===== config.mk =====
export PLATFORM = asap7
export DESIGN_NAME = sram_like_arbiter
export DESIGN_NICKNAME = d
export VERILOG_FILES = /design/src/rtl/sram_like_arbiter_pkg.sv /design/src/rtl/sram_like_arbiter_id_fifo.sv /design/src/rtl/sram_like_arbiter.sv
export SDC_FILE = /design/constraint.sdc
export NUM_CORES = 1
export LEC_CHECK = 0
export ABC_CLOCK_PERIOD_IN_PS = 170
export BUFFER_PORTS_ARGS = -buffer_cell BUFx2_ASAP7_75t_R
export CAP_MARGIN = 20
export CELL_PAD_IN_SITES_DETAIL_PLACEMENT = 0
export CELL_PAD_IN_SITES_GLOBAL_PLACEMENT = 1
export CORE_MARGIN = 1
export CORE_UTILIZATION = 20
export CORNER = BC
export DETAILED_ROUTE_END_ITERATION = 8
export PLACE_DENSITY = 0.8
export SLEW_MARGIN = 20
export SYNTH_ARGS = -nofsm -noshare
export SYNTH_HDL_FRONTEND = slang
export SYNTH_SLANG_ARGS = --single-unit
export TNS_END_PERCENT = 30

===== constraint.sdc =====
# times in ps, capacitances in fF
create_clock -name clk -period 170 [get_ports clk]
set_input_delay 17 -clock clk [delete_from_list [all_inputs] [get_ports clk]]
set_output_delay 17 -clock clk [all_outputs]
set_load 2 [all_outputs]

===== src/rtl/sram_like_arbiter_pkg.sv =====
// Shared definitions for the two-master sram-like bus arbiter.
// Master ids, size encodings and the lane select helper.
package sram_like_arbiter_pkg;

    localparam logic MST_INST = 1'b0;
    localparam logic MST_DATA = 1'b1;

    localparam logic [1:0] SZ_BYTE = 2'd0;
    localparam logic [1:0] SZ_HALF = 2'd1;
    localparam logic [1:0] SZ_WORD = 2'd2;

    function automatic logic [31:0] lane32(input logic [63:0] v, input logic id);
        return id ? v[63:32] : v[31:0];
    endfunction

endpackage


===== src/rtl/sram_like_arbiter_id_fifo.sv =====
// In-order record of which master issued each outstanding transfer.
// One bit per entry; pops on an empty fifo are ignored.
module id_fifo #(
    parameter int DEPTH = 4,
    parameter int AW    = $clog2(DEPTH)
) (
    input  logic        clk,
    input  logic        rst,
    input  logic        push,
    input  logic        din,
    input  logic        pop,
    output logic        head,
    output logic        full,
    output logic [AW:0] count
);

    logic          mem [DEPTH];
    logic [AW-1:0] wr_ptr;
    logic [AW-1:0] rd_ptr;
    logic          push_ok;
    logic          pop_ok;

    assign full    = (count == (AW+1)'(DEPTH));
    assign push_ok = push & ~full;
    assign pop_ok  = pop & (count != '0);
    assign head    = mem[rd_ptr];

    always_ff @(posedge clk) begin
        if (push_ok) begin
            mem[wr_ptr] <= din;
        end
    end

    always_ff @(posedge clk) begin
        if (rst) begin
            wr_ptr <= '0;
            rd_ptr <= '0;
            count  <= '0;
        end else begin
            if (push_ok) begin
                wr_ptr <= wr_ptr + 1'b1;
            end
            if (pop_ok) begin
                rd_ptr <= rd_ptr + 1'b1;
            end
            case ({push_ok, pop_ok})
                2'b10:   count <= count + 1'b1;
                2'b01:   count <= count - 1'b1;
                default: count <= count;
            endcase
        end
    end

endmodule


===== src/rtl/sram_like_arbiter.sv =====
// Merges the inst and data sram-like ports onto one slave port,
// returning each response to its issuer with zero added latency.
module sram_like_arbiter
    import sram_like_arbiter_pkg::*;
#(
    parameter int DEPTH     = 4,
    parameter int DATA_PRIO = 1
) (
    input  logic        clk,
    input  logic        rst,
    input  logic [1:0]  m_req,
    input  logic [1:0]  m_wr,
    input  logic [3:0]  m_size,
    input  logic [63:0] m_addr,
    input  logic [63:0] m_wdata,
    output logic [1:0]  m_addr_ok,
    output logic [1:0]  m_data_ok,
    output logic [31:0] m_rdata,
    output logic        s_req,
    output logic        s_wr,
    output logic [1:0]  s_size,
    output logic [31:0] s_addr,
    output logic [31:0] s_wdata,
    input  logic        s_addr_ok,
    input  logic        s_data_ok,
    input  logic [31:0] s_rdata
);

    localparam int AW = $clog2(DEPTH);

    logic        pri;
    logic        sel;
    logic        lock;
    logic        lock_id;
    logic        full;
    logic        head;
    logic        accept;
    logic        resp;
    logic [AW:0] count;

    always_comb begin
        if (DATA_PRIO != 0) begin
            pri = m_req[MST_DATA] ? MST_DATA : MST_INST;
        end else begin
            pri = m_req[MST_INST] ? MST_INST : MST_DATA;
        end
    end

    // A stalled request keeps the port so the slave sees it unchanged.
    assign sel     = lock ? lock_id : pri;
    assign s_req   = m_req[sel] & ~full & ~rst;
    assign s_wr    = m_wr[sel];
    assign s_size  = sel ? m_size[3:2] : m_size[1:0];
    assign s_addr  = lane32(m_addr, sel);
    assign s_wdata = lane32(m_wdata, sel);

    assign accept  = s_req & s_addr_ok;
    assign resp    = s_data_ok & (count != '0) & ~rst;
    assign m_rdata = s_rdata;

    always_comb begin
        m_addr_ok       = 2'b00;
        m_data_ok       = 2'b00;
        m_addr_ok[sel]  = accept;
        m_data_ok[head] = resp;
    end

    always_ff @(posedge clk) begin
        if (rst) begin
            lock    <= 1'b0;
            lock_id <= MST_INST;
        end else if (accept) begin
            lock    <= 1'b0;
        end else if (s_req) begin
            lock    <= 1'b1;
            lock_id <= sel;
        end
    end

    id_fifo #(
        .DEPTH (DEPTH)
    ) u_id_fifo (
        .clk   (clk),
        .rst   (rst),
        .push  (accept),
        .din   (sel),
        .pop   (s_data_ok),
        .head  (head),
        .full  (full),
        .count (count)
    );

endmodule


Yosys cells after proc, flatten, opt, wreduce, memory -nomap -nowiden
Memories as Yosys holds them, arrays and structs flattened. A register that Yosys moved wholly into a read port is not among the register bits.
Index checks and enable logic that the tools add are counted.
{"block": "classes", "n_addsub": 4, "multipliers": 0, "div_mod_pow": 0, "order_cmp": 4, "n_eq_ne": 3, "shift": 0, "mux": 18, "bitwise_logic": 11, "n_reduce_logical": 6}
{"op": "32-bit 2-to-1 mux", "count": 2}
{"op": "1-bit 2-to-1 mux", "count": 10}
{"op": "1-bit bitwise AND", "count": 6}
{"op": "2-bit 2-to-1 mux", "count": 3}
{"op": "3-bit one-hot mux with 2 select lines", "count": 1}
{"op": "2-bit by 1-bit adder with 2-bit output, second input constant", "count": 2}
{"op": "2-bit bitwise AND", "count": 2}
{"op": "1-bit by 2-bit < comparator with 1-bit output, second input constant", "count": 2}
{"op": "3-bit by 1-bit adder with 3-bit output, second input constant", "count": 1}
{"op": "3-bit == test, second input constant", "count": 1}
{"op": "1-bit NOT", "count": 3}
{"op": "3-bit nonzero test", "count": 1}
{"op": "3-bit by 1-bit subtractor with 3-bit output, second input constant", "count": 1}
{"op": "1-bit demux with 1-bit select", "count": 2}
{"op": "2-bit by 1-bit == test with 1-bit output, second input constant", "count": 1}
{"op": "2-bit == test, second input constant", "count": 1}
{"op": "1-bit >= comparator, second input constant", "count": 2}
{"op": "1-bit logical AND", "count": 2}
{"op": "2-bit AND reduction", "count": 1}
{"op": "2-bit nonzero test", "count": 1}
{"op": "2-bit OR reduction", "count": 1}
{"block": "totals", "ff_bits": 9, "latchBits": 0, "mem_bits_rw": 4, "mem_bits_ro": 0, "inputBits": 172, "elab_cells": 52, "n_memories": 1}
{"memory": "u_id_fifo.mem", "depth": 4, "width": 1, "rd": 1, "rd_ports_with_merged_regs": 1, "wr": 1, "line_no": "sram_like_arbiter_id_fifo.sv:17", "rtl": "logic mem [DEPTH];"}

Longest topological paths before layout
Gate-level depths: netlist of run 1.
{"block": "logic_depth", "ltp_word": 10, "ltp_mapped": 7}

Modules after synthesis
A second synthesis of run 1 with hierarchy kept.
{"block": "unflattened", "hier_cells": 285, "area_unflattened_um2": 28.329}
{"module": "sram_like_arbiter", "n_inst": 1, "cells_per_inst": 207, "area_each_um2": 18.429}
{"module": "id_fifo", "n_inst": 1, "cells_per_inst": 78, "area_each_um2": 9.900}

Least setup slack after synthesis of run 1
OpenSTA, ideal clock, no wires.
{"block": "synth_path", "path_type": "register to register", "from": "reg u_id_fifo.count[0]", "to": "reg u_id_fifo.wr_ptr[0]", "setup_time_ps": 15.0, "arrival_ps": 157.1, "required_ps": 155.0, "slack_ps": -2.2, "path_stages_with_launch": 6, "n_path_buf": 0, "synth_period_minus_slack_ps": 172.2, "cell_sequence": "DFFHQNx1 > AND2x4 > AOI221x1 > AND3x2 > XNOR2x2 > AND2x2"}
{"block": "synth_between", "elab_chain_cells": 6}
{"item": "start: declaration", "line_no": "sram_like_arbiter_id_fifo.sv:14", "rtl": "output logic [AW:0] count"}
{"item": "start signal: assignment", "line_no": "sram_like_arbiter_id_fifo.sv:47", "rtl": "2'b10: count <= count + 1'b1;"}
{"item": "start signal: assignment", "line_no": "sram_like_arbiter_id_fifo.sv:48", "rtl": "2'b01: count <= count - 1'b1;"}
{"item": "start signal: assignment", "line_no": "sram_like_arbiter_id_fifo.sv:49", "rtl": "default: count <= count;"}
{"item": "3-bit == test *", "line_no": "sram_like_arbiter_id_fifo.sv:23", "rtl": "assign full = (count == (AW+1)'(DEPTH));"}
{"item": "1-bit NOT *", "line_no": "sram_like_arbiter_id_fifo.sv:24, sram_like_arbiter.sv:51"}
{"item": "1-bit bitwise AND (2 in a row)", "line_no": "sram_like_arbiter.sv:51", "rtl": "assign s_req = m_req[sel] & ~full & ~rst;"}
{"item": "1-bit bitwise AND", "line_no": "sram_like_arbiter.sv:57", "rtl": "assign accept = s_req & s_addr_ok;"}
{"item": "1-bit bitwise AND *", "line_no": "sram_like_arbiter_id_fifo.sv:24", "rtl": "assign push_ok = push & ~full;"}
{"item": "end signal: assignment", "line_no": "sram_like_arbiter_id_fifo.sv:41", "rtl": "wr_ptr <= wr_ptr + 1'b1;"}
{"item": "end: declaration", "line_no": "sram_like_arbiter_id_fifo.sv:18", "rtl": "logic [AW-1:0] wr_ptr;"}
Mark *: on every way between the ends. The rest lies on a longest branch, timed or not.
A chain may end at the register's enable or synchronous reset.

Worst setup path in the final report of run 1
{"block": "layout_path", "from": "reg lock_id", "to": "out m_addr_ok[1]"}
{"block": "layout_between", "elab_chain_cells": 7, "elab_cells_between_ends": 12}
{"item": "start: declaration", "line_no": "sram_like_arbiter.sv:34", "rtl": "logic lock_id;"}
{"item": "start signal: assignment", "line_no": "sram_like_arbiter.sv:76", "rtl": "lock_id <= sel;"}
{"item": "1-bit 2-to-1 mux *", "line_no": "sram_like_arbiter.sv:50", "rtl": "assign sel = lock ? lock_id : pri;"}
{"item": "1-bit 2-to-1 mux (implied by the code) (2 in a row)", "line_no": "sram_like_arbiter.sv:51"}
{"item": "1-bit bitwise AND (2 in a row)", "line_no": "sram_like_arbiter.sv:51"}
{"item": "1-bit bitwise AND", "line_no": "sram_like_arbiter.sv:57"}
{"item": "2-bit bitwise AND (no source line) *"}
{"item": "end: declaration", "line_no": "sram_like_arbiter.sv:16", "rtl": "output logic [1:0] m_addr_ok,"}
Mark *: on every way between the ends. The rest lies on a longest branch, timed or not. The select of a mux whose other input is x is not followed.

==> flow_summary.yaml, run 1 <==
place:
  place_ws_ps: -2.82
  dpl_cell_area_um2: 43.6
  dp.cells: 543
  gp_congestion: 0.636
  place_hpwl_um: 960
  numPortBuffers: 211
clock_tree:
  clkLatencyLatePin_ps: 37
  cts_tree: "built"
  cts_sinks: 15
  cts_htree_levels: 1
  clkSlewWorstSetupHoldPaths_ps: 14
  holdBufCountCts: 0
  cts_inserted_buffers: 3
  ctsRootBufferMaster: "BUFx4"
  cts_buffer_depth: 2
floorplan:
  die_width_um: 13.8
  die-area_um2: 190
  dieHeight_um: 13.8
  num_io_pins: 276
  coreArea_um2: 136
  placementRows: 43
  start_util_pct: 20.4
global_route:
  grt_first_pass_wirelength_mm: 1.61
  grt_max_degree: 34
  grt_pass1_vias: 3117
  track_usage_pct: 6.56
  gr-total-overflow: 0
sta:
  fin_ws_ps: -42.2
  fin_tns_setup_ps: -2804
  tightest_slew_ps: 61.5
  fmax_ghz: 4.71
  hold_viol_final: 0
  worst_clock_skew_ps: 1.72
  slew_viol_final: 0
  finalCritPeriodShare_pct: 125
  slew_headroom_pct: 80.8
  fin_crit_ps: 212
  setup_viol: 77
  grt_setup_unrepaired: "true"
route:
  viasPerCell: 5.92
  firstDrtPassIters: 2
  antenna_left: 0
  wl_per_cell_um: 2.01
  drt_iter0_drc: 93
  drt_drc_violations_left: 0
  drt-total-wl_mm: 1.11
  vias: 3262
power_and_ir_drop:
  pwr-share-comb_pct: 64.2
  p_clk_share_pct: 12.4
  p_sw_uw: 249
  p_seq_share_pct: 23.4
  p_sw_share_pct: 33.5
  p_leak_nw: 30.2
  vdd_drop_max_v: 0.00383
  power_density_nw_per_um2: 16400
  intPower_uw: 494
cells_and_area:
  area_growth_syn_to_layout_pct: 62.9
  design_area_um2: 45.3
  diodes: 0
  drive_above_1_share_pct: 71.0
  fin_nets: 638
  instances_no_fill: 551
worst_setup_path:
  cp-startpoint: "lock_id$_SDFFE_PP0P_"
  worstPathRequired_ps: 153
  path_max_fanout: 7
  setup.worst_path.class: "flip-flop to output pin"
  cp.arrival_ps: 195
  crit_path_start_kind: "flip-flop"
  r2r-start: "lock$_SDFFE_PP0P_"
  endpoint_kind: "output pin"
synth:
  synth_seq_area_share_pct: 15.7
  syn_area_um2: 27.8
  syn_nets: 453
  syn_avg_cell_area_um2: 0.0989
  ys_types: 32
  ys_warn_count: 1
  ys_ff_latch: 15
  syn-instance-count: 281
status:
  status: "finished, violations left"
  violations: "setup timing"
flow_run:
  max_cap_violations: 0
min_path:
  hold_start: "s_data_ok"
  hold_path.class: "primary input to flip-flop"
[Yosys cell counts]
cell type  number  area, um2
AND2x2         78       6.82
AO21x1         72       6.30
BUFx2          45       3.28
INVx1          16      0.700
DFFHQNx1       15       4.37
NAND2x1         6      0.525
OR3x1           6      0.525
AND3x1          4      0.350
AND4x1          3      0.306
BUFx3           3      0.262
OA211x2         3      0.350
OA21x2          3      0.306
OAI21x1         3      0.350
AND3x2          2      0.204
AOI21x1         2      0.233
AOI221x1        2      0.408
NOR2x1          2      0.175
XNOR2x2         2      0.321
AND2x4          1      0.146
AND5x1          1      0.117
AO211x2         1      0.233
AO221x1         1      0.146
AO31x2          1      0.233
AOI211x1        1      0.175
BUFx6f          1      0.146
OR2x2           1     0.0875
OR2x4           1      0.117
OR3x2           1      0.102
OR4x1           1      0.102
OR4x2           1      0.117
OR5x1           1      0.117
XNOR2x1         1      0.175
[final timing paths]
kind / to / slack (ps) / cells after the start
worst max-delay path: m_addr_ok[1] / -42 / 5
worst min-delay path: u_id_fifo.count[2]$_SDFFE_PP0P_ / 5 / 3
worst max register to register: u_id_fifo.mem[1]$_DFFE_PP_ / -6 / 7
worst min register to register: u_id_fifo.mem[3]$_DFFE_PP_ / 37 / 1
[cell usage in the layout, fill, tap and decap left out, types with 5 or more instances in the layout]
cell	synthesis	layout
AND2x2	78	76
AO21x1	72	72
BUFx2	45	179
BUFx3	3	43
BUFx6f	1	5
DFFHQNx1	15	14
INVx1	16	16
NAND2x1	6	6
OR3x1	6	6
[power groups by stage]
stage | registers [mW] | clock network (mW) | logic (mW)
finish | 0.174 | 0.0921 | 0.477
floorplan | 0.179 | 0 | 0.296
CTS | 0.174 | 0.0932 | 0.459
global placement | 0.179 | 0 | 0.451
global route | 0.175 | 0.0962 | 0.498
detailed placement | 0.179 | 0 | 0.453
[stage by stage]
step           total power [mW]  hold slack, ps  util (%)
4_1_cts                   0.727            4.74      32.5
3_5_place_dp              0.632            34.0      32.0
5_1_grt                   0.769            5.61      33.3
3_3_place_gp              0.630            34.0      32.0
2_1_floorplan             0.475            27.3         -
6_report                  0.744            4.69      33.3
[what timing repair did]
item                                   in CTS  in global routing
gates resized for setup                     9                 37
gates cloned                                0                  2
endpoints found under the hold margin       0                  0
setup endpoints to repair                  72                 78
setup buffers                               0                  2
pin swaps                                   3                  5
[cells by family after synthesis]
family                    synth area share [%]
DFF                                       15.7
AOI/OAI and AO/OA                         31.4
xor gates and xnor gates                  1.78
buffers and inverters                     15.8
and+or+nand+nor                           35.3
[layout make-up]
type                    instances  area [um2]
fillers                       649        90.7
multi-input cells             201        19.3
repair buffers                229        18.1
flip-flops and latches         15        4.39
well taps                      86        2.51
inverters                      16       0.700
clock buffers                   4       0.379
[metal layers]
layer / up-vias / wire length, um / global-route usage [%] / part of all wire, %
M1: 1273 / - / - / -
M2: 1528 / 400 / 13.6 / 36
M3: 300 / 425 / 11.2 / 38
M4: 149 / 147 / 3.19 / 13
M5: 12 / 131 / 4.39 / 12
M6: 0 / 6 / 0.397 / 0.54
M7: - / 0 / 0 / 0
[critical path, cell delays in order, from the launching register on]
cell,delay (ps)
DFFHQNx1,47
INVx1,19
AO211x2,32
AND3x4,27
AND2x2,17
BUFx2,14
Power figures use the tool's default switching activity.
==> inputs of run 2 (changes only) <==
--- a/config.mk
+++ b/config.mk
@@ -5,18 +5,21 @@
 export SDC_FILE = /design/constraint.sdc
 export NUM_CORES = 1
 export LEC_CHECK = 0
+export ABC_AREA = 1
 export ABC_CLOCK_PERIOD_IN_PS = 170
 export BUFFER_PORTS_ARGS = -buffer_cell BUFx2_ASAP7_75t_R
 export CAP_MARGIN = 20
 export CELL_PAD_IN_SITES_DETAIL_PLACEMENT = 0
 export CELL_PAD_IN_SITES_GLOBAL_PLACEMENT = 1
 export CORE_MARGIN = 1
-export CORE_UTILIZATION = 20
+export CORE_UTILIZATION = 21
 export CORNER = BC
 export DETAILED_ROUTE_END_ITERATION = 8
 export PLACE_DENSITY = 0.8
 export SLEW_MARGIN = 20
 export SYNTH_ARGS = -nofsm -noshare
 export SYNTH_HDL_FRONTEND = slang
+export SYNTH_HIERARCHICAL = 1
+export SYNTH_MINIMUM_KEEP_SIZE = 0
 export SYNTH_SLANG_ARGS = --single-unit
 export TNS_END_PERCENT = 30
==> run 2 against run 1 <==
Against the previous run: worst hold slack got worse by 2.7 ps; the flow still finishes with violations (setup timing); non-clock buffer count grew 17; fmax is 4.8% lower; largest cell class is now buffers; cell count increased by 6.5%; synthesized cell count up 7.5%; clock skew is 0.24 ps lower; total power up 98%; combinational power grew 130%; sequential share of layout area decreased by 0.83 points; global-route usage is 0.40 points lower; largest power group unchanged; sequential power is 38% higher; first-iteration DRC count rose by 41%.
==> flow_summary.yaml, run 2 <==
status:
  status: "finished, violations left"
  violations: "setup timing"
worst_setup_path:
  crit_path_start_kind: "flip-flop"
  setup.worst_path.class: "flip-flop to output pin"
  worstPathRequired_ps: 153
  endpoint_kind: "output pin"
  path_max_fanout: 33
  cp.arrival_ps: 206
place:
  place_hpwl_um: 901
  numPortBuffers: 211
  dp.cells: 580
  gp_congestion: 0.607
  place_ws_ps: -41.3
power_and_ir_drop:
  pwr-share-comb_pct: 75.1
  power_density_nw_per_um2: 29600
  intPower_uw: 887
  p_clk_share_pct: 8.6
  p_seq_share_pct: 16.3
  power_mw: 1.47
  p_sw_share_pct: 39.7
  p_sw_uw: 585
  vdd_drop_max_v: 0.00534
  p_leak_nw: 32.8
global_route:
  track_usage_pct: 6.16
  grt_util_m2_pct: 12.9
  grt_pass1_vias: 3440
  grt_first_pass_wirelength_mm: 1.60
  grt_use_m4_pct: 1.99
  gr-usage-m3_pct: 11.5
  top_usage_layer: "M2"
  gr-total-overflow: 0
  grt_max_degree: 34
sta:
  setup_viol: 81
  fin_tns_setup_ps: -3602
  slew_headroom_pct: 79.5
  fin_ws_ps: -53.0
  slew_viol_final: 0
  fin_crit_ps: 223
  worst_clock_skew_ps: 1.48
  hold_viol_final: 0
  grt_setup_unrepaired: "true"
  finalCritPeriodShare_pct: 131
  tightest_slew_ps: 65.6
  fmax_ghz: 4.48
floorplan:
  die_width_um: 14.0
  start_util_pct: 21.3
  num_io_pins: 276
  die-area_um2: 196
  dieHeight_um: 14.0
  coreArea_um2: 142
  placementRows: 44
cells_and_area:
  fin_nets: 672
  drive_above_1_share_pct: 62.1
  area_growth_syn_to_layout_pct: 63.9
  diodes: 0
  regArea_um2: 4.40
  final_cell_mix: "150 x BUFx2, 82 x BUFx3, 73 x AND3x1"
  mostFrequentLayoutCell: "BUFx2"
  multi_input_area_um2: 20.1
  instances_no_fill: 587
  finalCoreUtilization_pct: 34.9
  fill_cells: 703
synth:
  syn-instance-count: 302
  ys.flop_type: "DFFHQNx1"
  syn_avg_cell_area_um2: 0.100
  synthTopCellsByArea: "AND3x1 21%, DFFHQNx1 14%, AO21x1 14%"
  ys_ff_latch: 15
  synth_top_cell_by_area: "AND3x1"
  synth_seq_area_share_pct: 14.4
  async_reset_ff_share_pct: 0
  syn_area_um2: 30.3
  ys_warn_count: 33
  syn_nets: 474
  synth_most_common_cell: "AND3x1"
  synth_commonest_cells: "73 x AND3x1, 47 x AO21x1, 42 x BUFx2"
  netlist.area_leader.share_pct: 21.1
  ys_types: 27
route:
  firstDrtPassIters: 4
  vias: 3524
  wl_per_cell_um: 1.86
  drt_iter0_drc: 131
  viasPerCell: 6.00
  antenna_left: 0
  drt-total-wl_mm: 1.09
  drt_drc_violations_left: 0
min_path:
  hold_path.class: "primary input to flip-flop"
clock_tree:
  cts_buffer_depth: 2
  cts_sinks: 15
  clkSlewWorstSetupHoldPaths_ps: 14
  cts_tree: "built"
  ctsRootBufferMaster: "BUFx4"
  cts_inserted_buffers: 3
  cts_htree_levels: 1
  postCtsSetupBuffers: 0
  clkLatencyLatePin_ps: 37
flow_run:
  max_cap_violations: 0
-- run 2: cell type report --
class | instances | area share [%]
repair buffers | 246 | 41.6
inverters | 25 | 2.79
well taps | 88 | 5.16
multi-input cells | 209 | 40.5
clock buffers | 4 | 1.09
flip-flops and latches | 15 | 8.86
-- run 2: path summary, 6_finish.rpt --
kind                                   start                         endpoint  slack [ps]  depth (start not counted)
max reg2reg  u_id_fifo/count[1]$_SDFFE_PP0P_  u_id_fifo/count[1]$_SDFFE_PP0P_         -33                         11
max                        lock$_SDFFE_PP0P_                      s_wdata[16]         -53                          7
min                                      rst             lock_id$_SDFFE_PP0P_           2                          3
min reg2reg       u_id_fifo/mem[2]$_DFFE_PP_       u_id_fifo/mem[2]$_DFFE_PP_          47                          2
-- run 2: power groups by stage --
stage	Combinational, mW	Clock (mW)	Sequential [mW]
after detailed placement	1.02	0	0.245
after CTS	1.10	0.127	0.241
after global routing	1.15	0.131	0.243
after floorplan	0.700	0	0.254
final	1.11	0.126	0.240
after global placement	1.01	0	0.244
-- run 2: kinds of logic after synthesis --
logic type             count (synthesis)  share of synthesized area [%]
AND/OR/NAND/NOR                      119                           37.2
AO/OA/AOI/OAI                         89                           28.3
buffers and inverters                 78                           19.5
flip-flops                            15                           14.4
XOR/XNOR                               1                          0.577
-- run 2: routing by layer --
metal | routed length, um | vias up
M7 | 0 | -
M6 | 6 | 0
M5 | 119 | 26
M4 | 156 | 159
M3 | 449 | 303
M2 | 358 | 1644
M1 | - | 1392
-- run 2: repair_timing --
action	4_1_cts	5_1_grt
resized for setup	70	16
gates cloned	2	0
setup endpoints to repair	82	85
hold buffers	1	0
pin swaps	6	22
hold endpoints to repair	1	0
-- run 2: metrics by stage --
stage / area (um2) / hold slack, ps
floorplan: 30.4 / 11.7
global placement: 46.9 / 34.0
detailed placement: 46.9 / 34.0
CTS: 49.3 / 1.81
global route: 49.7 / 2.86
finish: 49.7 / 2.00
-- run 2: worst max-delay path, stage by stage, from the launching register on --
cell and delay [ps]:
DFFHQNx2 53, INVx3 11, BUFx3 15, NAND2x2 10
BUFx12f 17, AND3x1 19, AO21x2 17, BUFx3 14
